File: src/rtl/arb_mux_nto1.sv
// rtl/arb_mux_nto1.sv - N-to-1 registered mux with round-robin arbitration (ARB_MUX_FIXED_PRIO_EN selects fixed priority)
module arb_mux_nto1 #(
    parameter int WIDTH = 32,
    parameter int N = 4,
    localparam int SELW = $clog2(N)
) (
    input  logic                 Clk,
    input  logic                 Rst,
    input  logic [N*WIDTH-1:0]   inData,
    input  logic [N-1:0]         inValid,
    output logic [N-1:0]         inReady,
    output logic [WIDTH-1:0]     outData,
    output logic                 outValid,
    input  logic                 outReady,
    output logic [SELW-1:0]      outSel
);

    logic [WIDTH-1:0] chan [N];
    logic [SELW-1:0]  start;
    logic [SELW-1:0]  grant;
    logic [SELW:0]    sum;
    logic             found;
    logic             load;

    for (genvar i = 0; i < N; i++) begin : g_unpack
        assign chan[i] = inData[i*WIDTH +: WIDTH];
    end

`ifdef ARB_MUX_FIXED_PRIO_EN
    assign start = '0;
`else
    logic [SELW-1:0] ptr;
    assign start = ptr;
`endif

    assign load = !outValid || outReady;

    // Search start, start+1, ... wrapping at N; sum carries one extra bit so the wrap test is exact.
    always_comb begin
        found = 1'b0;
        grant = '0;
        sum   = '0;
        for (int k = 0; k < N; k++) begin
            sum = {1'b0, start} + (SELW+1)'(k);
            if (sum >= (SELW+1)'(N)) begin
                sum = sum - (SELW+1)'(N);
            end
            if (!found && inValid[sum[SELW-1:0]]) begin
                found = 1'b1;
                grant = sum[SELW-1:0];
            end
        end
    end

    always_comb begin
        inReady = '0;
        if (found && load && !Rst) begin
            inReady[grant] = 1'b1;
        end
    end

    always_ff @(posedge Clk or posedge Rst) begin
        if (Rst) begin
            outData  <= '0;
            outSel   <= '0;
            outValid <= 1'b0;
        end else if (found && load) begin
            outData  <= chan[grant];
            outSel   <= grant;
            outValid <= 1'b1;
        end else if (outReady) begin
            outValid <= 1'b0;
        end
    end

`ifndef ARB_MUX_FIXED_PRIO_EN
    always_ff @(posedge Clk or posedge Rst) begin
        if (Rst) begin
            ptr <= '0;
        end else if (found && load) begin
            ptr <= (grant == SELW'(N-1)) ? '0 : grant + SELW'(1);
        end
    end
`endif

endmodule

File: config.mk
export PLATFORM = asap7
export DESIGN_NAME = arb_mux_nto1
export DESIGN_NICKNAME = d
export VERILOG_FILES = /design/src/rtl/arb_mux_nto1.sv
export SDC_FILE = /design/constraint.sdc
export NUM_CORES = 1
export LEC_CHECK = 0
export BUFFER_PORTS_ARGS = -buffer_cell BUFx2_ASAP7_75t_R
export CORE_ASPECT_RATIO = 0.5
export CORE_UTILIZATION = 54
export CORNER = TC
export DETAILED_ROUTE_END_ITERATION = 8
export MAX_ROUTING_LAYER = M5
export PLACE_DENSITY = 0.89
export SKIP_CTS_REPAIR_TIMING = 1
export SYNTH_ARGS = -nofsm -noshare
export SYNTH_HDL_FRONTEND = slang
export SYNTH_SLANG_ARGS = --single-unit
export TNS_END_PERCENT = 20
File: constraint.sdc
# times in ps, capacitances in fF
create_clock -name Clk -period 670 [get_ports Clk]
set_clock_uncertainty 20 [all_clocks]
set_input_delay 67 -clock Clk [delete_from_list [all_inputs] [get_ports Clk]]
set_output_delay 67 -clock Clk [all_outputs]
set_load 3 [all_outputs]
==> summary.txt, run 1 <==
Critical path
  • Crit path max fanout: 33
  • Most frequent CP cell: AND3x1
  • CP Launch Type: flip-flop
  • Crit-path max cell delay: between 100 and 150 ps
  • Cell at the slowest stage of the critical path: DFFASRHQNx1
  • Critical path cell sequence: AND3x1 -> AO221x2 -> BUFx3 -> OR3x1 -> AND3x1 -> BUFx2
  • Setup crit end kind: output port
  • WP buf/inv: 2
  • Crit Path Class: flip-flop to output port
  • Crit path max-delay family: simple AND/OR/NAND/NOR gates
  • Worst Path Arrival: 421 ps
  • WP data required: 583 ps

Synth
  • Sequential area share after synthesis: 27.8%
  • Post-synthesis cell area: 50.4 sq um
  • Yosys top cell by area: DFFASRHQNx1
  • Async S/R FF share, synth: 100%
  • Yosys cell types: 24
  • Synthesis Warnings: 1
  • Largest cells by area after synthesis: DFFASRHQNx1 28%, OA31x2 19%, OA21x2 12%
  • Post-synth top cells: 57 x OA21x2, 44 x OA31x2, 42 x INVx1
  • Top_reg_cell synth: DFFASRHQNx1
  • Cells after synthesis: 370
  • Count leader, synth: OA21x2
  • Flops & latches, synth: 37
  • Synth top area share: approximately 28%
  • Avg Cell Area, Syn: ~0.14 sq um

Global routing
  • Global route overflow: 0
  • Number of global-route vias before repair: 4,369
  • Largest net degree at the start of global routing: 72
  • Total track usage: 15.2%
  • First-pass GRT wire length: between 2000 and 2500 microns

Clock tree
  • Clk root buf: BUFx4
  • Worst-Skew Late Latency: 57 ps
  • CTS buffer count: 5
  • Clk sinks: 37
  • Clk slew on worst S/H paths: between 20 and 30 ps
  • CTS tree: built
  • Clock Tree Buf Depth: 2
  • H-tree levels: 2

Power
  • Maximum VDD drop: 1580 uV
  • P_sw: ~0.00012 W
  • Clock share of power: 14.2%
  • Sw Ratio: 40.3%
  • Pleak: 44.0 nW
  • Seq pwr share: between 30% and 40%
  • Part of the power in combinational logic: 54.9%
  • Pwr dens: 4670 nW/um^2
  • Int Pwr: 0.000179 W

STA
  • Fin. Hold Viols: 0
  • Pins Over Slew Limit: 0
  • RSZ-0062 raised after global routing: false
  • Fin crit share: 75.8%
  • Highest achievable clock rate: 1970 MHz
  • Setup_tns: 0 ps
  • Worst-margin pin slew: between 200 and 250 ps
  • Final Worst Setup Slack: ~160 ps
  • # setup viols final: 0
  • Post-route minimum period: 508 ps
  • Slew headroom: between 30% and 40%

Placement
  • Dpl ws: 218 ps
  • Port bufs: 173
  • DP HPWL: a little under 1000 microns
  • GP Congestion: 0.600
  • Placed inst area: approximately 63 sq um

Outcome
  • Status: complete, no violations

Floorplanning
  • DIE AREA: 138 sq um
  • Core ar.: 91.9 sq um
  • Chip height: 8.83 microns
  • Row count: 25
  • Initial Utilization: 54.9%
  • Io pins: 174
  • Die Width: about 16 microns

Drt
  • Avg WL per Cell: 2.26 microns
  • Final wirelength: 1360 microns
  • Iteration-0 DRC Markers: about 160
  • Vias: about 4,600
  • Via/cell ratio: 7.72
  • DR pass1 iterations: 4
  • DRC: 0
  • Routed Antenna Nets: 0

Final layout
  • Layout net count: roughly 700
  • Area grow syn2layout: 26.9%
  • Sequential standard cell area: around 14 sq um
  • Multi-input logic area: 31.0 sq um
  • Post-route cell area: 64.0 sq um
  • Diode count: 0
  • Filler Cells Inserted: 509
  • Proportion of layout cells with a drive suffix above 1: between 60% and 70%

Job
  • Max-cap violations: 0

Worst hold path
  • Hold/Removal Path Class: input pin to flip-flop
-- power groups by stage --
stage          registers, W  logic, W  clock network, W
2_1_floorplan     0.0000911  0.000132                 0
3_3_place_gp      0.0000938  0.000161                 0
3_5_place_dp      0.0000941  0.000163                 0
4_1_cts           0.0000924  0.000164         0.0000425
5_1_grt           0.0000936  0.000170         0.0000445
6_report          0.0000925  0.000164         0.0000424
-- cells in the final DEF (no fill, tap or decap), drive strengths merged --
| cell | netlist | final |
|---|---|---|
| INV | 43 | 46 |
| AO32 | 12 | 12 |
| DFFASRHQN | 37 | 37 |
| AO22 | 1 | 1 |
| AOI221 | 1 | 1 |
| OR3 | 1 | 1 |
| AO21 | 9 | 9 |
| OA31 | 44 | 44 |
| AND4 | 1 | 1 |
| AOI21 | 1 | 1 |
| AO221 | 22 | 22 |
| AND3 | 4 | 4 |
| NOR2 | 4 | 4 |
| NAND2 | 35 | 35 |
| AND2 | 17 | 17 |
| OAI21 | 2 | 2 |
| OA21 | 57 | 57 |
| OA211 | 34 | 34 |
| TIEHI | 1 | 37 |
| BUF | 43 | 184 |
| OR4 | 1 | 1 |
-- final timing paths --
check,start,endpoint,slack (ps),depth (start not counted)
worst max-delay path,ptr[1],inReady[0],162,6
worst min-delay path,outReady,outValid,14,3
worst max register to register,ptr[1],outData[21],265,6
worst min register to register,outData[25],outData[25],50,2
max in group asynchronous,Rst,outData[19],566,3
min in group asynchronous,Rst,outData[3],26,3
-- routing by layer --
layer | GRT usage [%] | up-vias | wire length (microns)
M4 | 3.39 | 153 | 155
M3 | 21.5 | 438 | 584
M5 | 7.75 | 0 | 158
M7 | - | - | 0
M2 | 25.0 | 2355 | 457
M1 | - | 1684 | -
M6 | - | 0 | 0
-- tightest hold or removal path, stage by stage --
cell	delay (ps)
BUFx2	15
INVx1	7
AO21x1	19
-- state kept, by name (all words and copies together) (netlist names) --
name      count
ptr           2
outData      32
outValid      1
outSel        2
-- kinds of logic after synthesis --
group | synth area share, %
flops | 27.8
simple gates | 11.0
compound gates | 50.5
other cells | 0.0867
buf+inv | 10.6
-- through the flow --
stage          hold slack (ps)  utilization (%)  cells  total power, W
2_1_floorplan             49.0                -    406        0.000223
3_3_place_gp              49.8             68.8    592        0.000255
3_5_place_dp              50.3             68.8    592        0.000257
4_1_cts                   12.7             69.7    600        0.000299
5_1_grt                   10.8             69.7    600        0.000309
6_report                  13.6             69.7    600        0.000299
-- area by class of cell --
| type | instances | share of cell area (%) |
|---|---|---|
| clock buffer | 5 | 0.797 |
| clock inverter | 3 | 0.410 |
| inverter | 43 | 2.96 |
| multi-input combinational | 246 | 48.5 |
| sequential | 37 | 21.9 |
| tap | 50 | 2.28 |
| tie | 37 | 2.53 |
| timing repair buffer | 179 | 20.6 |
No activity file was read; power rests on OpenSTA's default activity.
==> run 2: changes to the inputs <==
--- a/config.mk
+++ b/config.mk
@@ -7,11 +7,11 @@
 export LEC_CHECK = 0
 export BUFFER_PORTS_ARGS = -buffer_cell BUFx2_ASAP7_75t_R
 export CORE_ASPECT_RATIO = 0.5
-export CORE_UTILIZATION = 54
+export CORE_UTILIZATION = 45
 export CORNER = TC
 export DETAILED_ROUTE_END_ITERATION = 8
 export MAX_ROUTING_LAYER = M5
-export PLACE_DENSITY = 0.89
+export PLACE_DENSITY = 0.79
 export SKIP_CTS_REPAIR_TIMING = 1
 export SYNTH_ARGS = -nofsm -noshare
 export SYNTH_HDL_FRONTEND = slang
==> constraint.sdc (replaced) <==
# times in ps, capacitances in fF
create_clock -name Clk -period 420 [get_ports Clk]
set_clock_uncertainty 20 [all_clocks]
set_input_delay 42 -clock Clk [delete_from_list [all_inputs] [get_ports Clk]]
set_output_delay 42 -clock Clk [all_outputs]
set_load 3 [all_outputs]
==> run 2 against run 1 <==
Effect of this change: global-route usage fell by 2.0 points; sequential cell count did not move; design area rose by 1.4%; count of clock-buffer cells in the layout rose by 2; total power rose by 61%; first-iteration DRC count fell by 21%; routed wire length rose by 1.8%; register-to-register slack got worse by 220 ps; critical path type unchanged; critical endpoint unchanged; largest cell class unchanged; highest routed layer unchanged.
==> summary.txt, run 2 (same netlist as run 1, synthesis figures left out) <==
Outcome
  • Status: complete, no violations

Placement
  • DP HPWL: roughly 1000 microns
  • Placed cells: 599
  • GP Congestion: 0.593
  • Port bufs: 173
  • Placed inst area: 63.7 sq um

Clock tree
  • Clk sinks: 37
  • Clk slew on worst S/H paths: 22 ps
  • Clock Tree Buf Depth: 2
  • CTS buffer count: 5
  • Clk root buf: BUFx4
  • H-tree levels: 2
  • Worst-Skew Late Latency: 57 ps
  • CTS tree: built

Critical path
  • Most frequent CP cell: AND3x1
  • Crit path max-delay family: simple AND/OR/NAND/NOR gates
  • WP buf/inv: 2
  • Worst Path Arrival: approximately 340 ps
  • Worst R2R Setup Slack: 47 ps
  • R2R depth: 7
  • Crit. Startpoint: ptr[1]
  • Crit-path max cell delay: ~80 ps
  • Critical path cell sequence: BUFx3 -> AND3x1 -> AO221x2 -> OR3x1 -> AND3x1 -> BUFx2
  • Stages on worst setup path: 6
  • CP Launch Type: flip-flop
  • Setup crit end kind: output port
  • Worst r2r src: ptr[1]
  • Cell at the slowest stage of the critical path: DFFASRHQNx1
  • Crit Path Class: flip-flop to output port
  • Crit path max fanout: 14
  • FF-to-FF End: outData[6]
  • Critical Path End: inReady[0]
  • WP data required: 358 ps

Job
  • Max-cap violations: 0

Drt
  • M2 WL: approximately 480 microns
  • DR pass1 iterations: 4
  • Highest metal used: M5
  • DR WL M4: 129 microns
  • M3 wire len: 611 microns
  • Final wirelength: between 1000 and 1500 microns
  • Iteration-0 DRC Markers: 128
  • Vias: 4,508
  • Routed Antenna Nets: 0
  • Via/cell ratio: 7.37
  • DRC: 0
  • Avg WL per Cell: 2.25 microns

Final layout
  • Diode count: 0
  • Area grow syn2layout: 28.6%
  • Post-route cell area: 64.9 sq um
  • Final Non-Filler Cells: 612
  • Most frequent cells in the layout: 178 x BUFx2, 57 x OA21x2, 44 x OA31x2, 42 x INVx1
  • Biggest register: outData
  • Most common cell after layout, fill and taps aside: BUFx2
  • Max FFs per register: 32
  • Layout net count: 693
  • Top Registers: outData x32, outSel x2, ptr x2
  • Proportion of layout cells with a drive suffix above 1: 62.5%

STA
  • Pins Over Slew Limit: 0
  • Fin. Hold Viols: 0
  • Post-route minimum period: 406 ps
  • Setup_tns: 0 ps
  • # setup viols final: 0
  • Fin crit share: 96.6%
  • Worst-margin pin slew: 215 ps
  • Highest achievable clock rate: 2470 MHz
  • Slew headroom: approximately a third
  • RSZ-0062 raised after global routing: false

Floorplanning
  • Chip height: around 9.5 microns
  • DIE AREA: roughly 160 sq um
  • Row count: 27
  • Initial Utilization: 46.4%
  • Die Width: 17.0 microns
  • Core ar.: 109 sq um
  • Io pins: 174

Global routing
  • Number of global-route vias before repair: 4,410
  • Largest net degree at the start of global routing: between 70 and 80
  • Global route overflow: 0
  • First-pass GRT wire length: 2090 microns
  • Total track usage: 13.2%

Power
  • Pwr dens: 7420 nW/um^2
  • Maximum VDD drop: 2160 uV
  • Pleak: between 40 and 50 nW

Worst hold path
  • Hold/Removal Path Class: input pin to flip-flop
==> run 2: worst register-to-register path: stages, from the launching register on <==
cell and delay, ps:
DFFASRHQNx1 77, BUFx3 32, AND3x1 25, AO221x2 23, BUFx3 60, OA31x2 77, OA21x2 21, OA21x2 21
==> run 2: how the worst min path moves through the flow <==
stage	start	endpoint	slack (ps)	depth (start not counted)
2_1_floorplan	outReady	outValid	33	2
3_3_place_gp	Rst	outValid	26	2
3_5_place_dp	Rst	outValid	26	2
4_1_cts	Rst	outValid	-38	2
5_1_grt	outReady	outValid	7	4
6_report	outReady	outValid	5	4
==> run 2: layer usage <==
layer | global-route usage (%) | vias up
M7 | - | -
M2 | 21.6 | 2327
M5 | 6.92 | 0
M4 | 2.45 | 142
M3 | 19.1 | 338
M6 | - | 0
M1 | - | 1701
==> run 2: power by group <==
group          switching, W  internal [W]
clock             0.0000353     0.0000319
combinational      0.000131      0.000136
sequential        0.0000197      0.000127
==> run 2: final cells by class <==
class	count	area, sq um
sequential	37	14.0
multi-input combinational	246	31.0
clock buffer	7	0.758
fill	603	43.8
tie	37	1.62
inverter	43	1.90
tap	54	1.57
timing repair buffer	188	14.0
==> run 2: metrics by stage <==
step,util [%],hold slack [ps],setup WS (ps),power [W]
3_3_place_gp,58.6,26.4,51.5,0.000412
2_1_floorplan,-,33.2,113,0.000356
5_1_grt,59.7,6.61,8.00,0.000498
4_1_cts,59.3,-37.7,4.41,0.000479
3_5_place_dp,58.6,26.2,47.5,0.000414
6_report,59.7,4.58,14.4,0.000482
==> run 3: changes to the inputs <==
--- a/config.mk
+++ b/config.mk
@@ -11,7 +11,7 @@
 export CORNER = TC
 export DETAILED_ROUTE_END_ITERATION = 8
 export MAX_ROUTING_LAYER = M5
-export PLACE_DENSITY = 0.79
+export PLACE_DENSITY = 0.84
 export SKIP_CTS_REPAIR_TIMING = 1
 export SYNTH_ARGS = -nofsm -noshare
 export SYNTH_HDL_FRONTEND = slang
==> run 3 against run 2 <==
Effect of this change: register-to-register slack worse by 6 ps; die area unchanged; total power down 0.23%; worst hold slack better by 0.62 ps.
==> summary.txt, run 3 (same netlist as run 1, synthesis figures left out) <==
Placement
  • Placed cells: between 600 and 700
  • Port bufs: roughly 170
  • GP Congestion: approximately 0.59
  • DP HPWL: 1050 microns

Clock tree
  • Worst-Skew Late Latency: 56 ps
  • Clk sinks: 37
  • Clk root buf: BUFx4
  • H-tree levels: 2
  • CTS tree: built
  • CTS buffer count: 5
  • Clk slew on worst S/H paths: 23 ps
  • Clock Tree Buf Depth: 2

Drt
  • Avg WL per Cell: around 2.3 microns
  • Via/cell ratio: around 7.5
  • DRC: 0
  • DR pass1 iterations: 4
  • Routed Antenna Nets: 0
  • Final wirelength: between 1000 and 1500 microns
  • Iteration-0 DRC Markers: 145
  • Vias: 4,566

Power
  • Pwr dens: 7430 nW/um^2
  • Maximum VDD drop: around 1900 uV
  • Pleak: 44.8 nW

Final layout
  • Proportion of layout cells with a drive suffix above 1: 62.5%
  • Final Non-Filler Cells: between 600 and 700
  • Filler Cells Inserted: 560
  • Most common cell after layout, fill and taps aside: BUFx2
  • Max FFs per register: 32
  • Area grow syn2layout: 28.2%
  • Diode count: 0
  • Layout net count: between 600 and 700
  • Biggest register: outData
  • Top Registers: outData x32, outSel x2, ptr x2
  • Most frequent cells in the layout: 175 x BUFx2, 57 x OA21x2, 44 x OA31x2, 42 x INVx1

Job
  • Max-cap violations: 0

STA
  • Pins Over Slew Limit: 0
  • Worst-margin pin slew: 138 ps
  • RSZ-0062 raised after global routing: false
  • Setup_tns: 0 ps
  • Fin. Hold Viols: 0
  • Slew headroom: 56.9%
  • Post-route minimum period: a little over 400 ps
  • Highest achievable clock rate: 2450 MHz
  • # setup viols final: 0
  • Fin crit share: 97.3%

Outcome
  • Status: complete, no violations

Global routing
  • Number of global-route vias before repair: roughly 4,400
  • First-pass GRT wire length: ~2100 microns
  • Total track usage: 13.4%
  • Largest net degree at the start of global routing: 58
  • Global route overflow: 0

Critical path
  • WP data required: between 300 and 400 ps
  • CP Launch Type: flip-flop
  • Crit Path Class: flip-flop to output port
  • Worst Path Arrival: 347 ps
  • Setup crit end kind: output port
  • Crit path max fanout: 14

Floorplanning
  • DIE AREA: 161 sq um
  • Row count: 27
  • Io pins: around 170
  • Initial Utilization: 46.4%
  • Chip height: 9.49 microns
  • Core ar.: roughly 110 sq um
  • Die Width: 17.0 microns

Worst hold path
  • Hold/Removal Path Class: input pin to asynchronous set/reset pin
## run 3: power by group
group | total [W] | internal, W | switching [W]
Combinational | 0.000267 | 0.000135 | 0.000132
Clock | 0.0000670 | 0.0000319 | 0.0000351
Sequential | 0.000146 | 0.000127 | 0.0000191
Total | 0.000481 | 0.000294 | 0.000186
## run 3: final cells by class
type | count | area [sq um] | area share, %
tap | 54 | 1.57 | 2.43
multi-input combinational | 246 | 31.1 | 48.0
timing repair buffer | 185 | 13.8 | 21.3
clock buffer | 7 | 0.758 | 1.17
tie | 37 | 1.62 | 2.50
inverter | 43 | 1.90 | 2.93
sequential | 37 | 14.0 | 21.7
## run 3: path summary, 6_finish.rpt
kind / from / endpoint / slack (ps) / cells after the start
max: ptr[1] / inReady[0] / 11 / 5
min: Rst / outData[5] / 5 / 3
max reg2reg: ptr[1] / outData[9] / 41 / 6
min reg2reg: outData[23] / outData[23] / 50 / 2
max in group asynchronous: Rst / outSel[1] / 342 / 3
min in group Clk: outReady / outValid / 8 / 4
## run 3: layer usage
metal  GRT usage [%]  routed length, microns  vias to the layer above
M2              21.4                     446                     2333
M1                 -                       -                     1695
M7                 -                       0                        -
M5              7.32                     174                        0
M3              19.4                     622                      392
M6                 -                       0                        0
M4              2.84                     135                      146
## run 3: worst max-delay path: stages (launching register included)
cell and delay [ps]:
DFFASRHQNx1 88, INVx1 32, AND4x1 48, OR3x1 59
AND3x1 37, BUFx2 24
## run 3: per-stage QoR
step                      hold WS, ps  cell area, sq um  utilization, %  setup WS, ps  power (W)
final                            5.19              64.7            59.5          11.4   0.000481
after global placement           50.0              63.8            58.8          60.7   0.000413
after CTS                       -7.28              64.6            59.5          2.58   0.000481
after floorplan                  33.2              52.0               -           113   0.000356
after global routing             6.88              64.7            59.5          2.95   0.000497
after detailed placement         50.2              63.8            58.8          54.2   0.000415
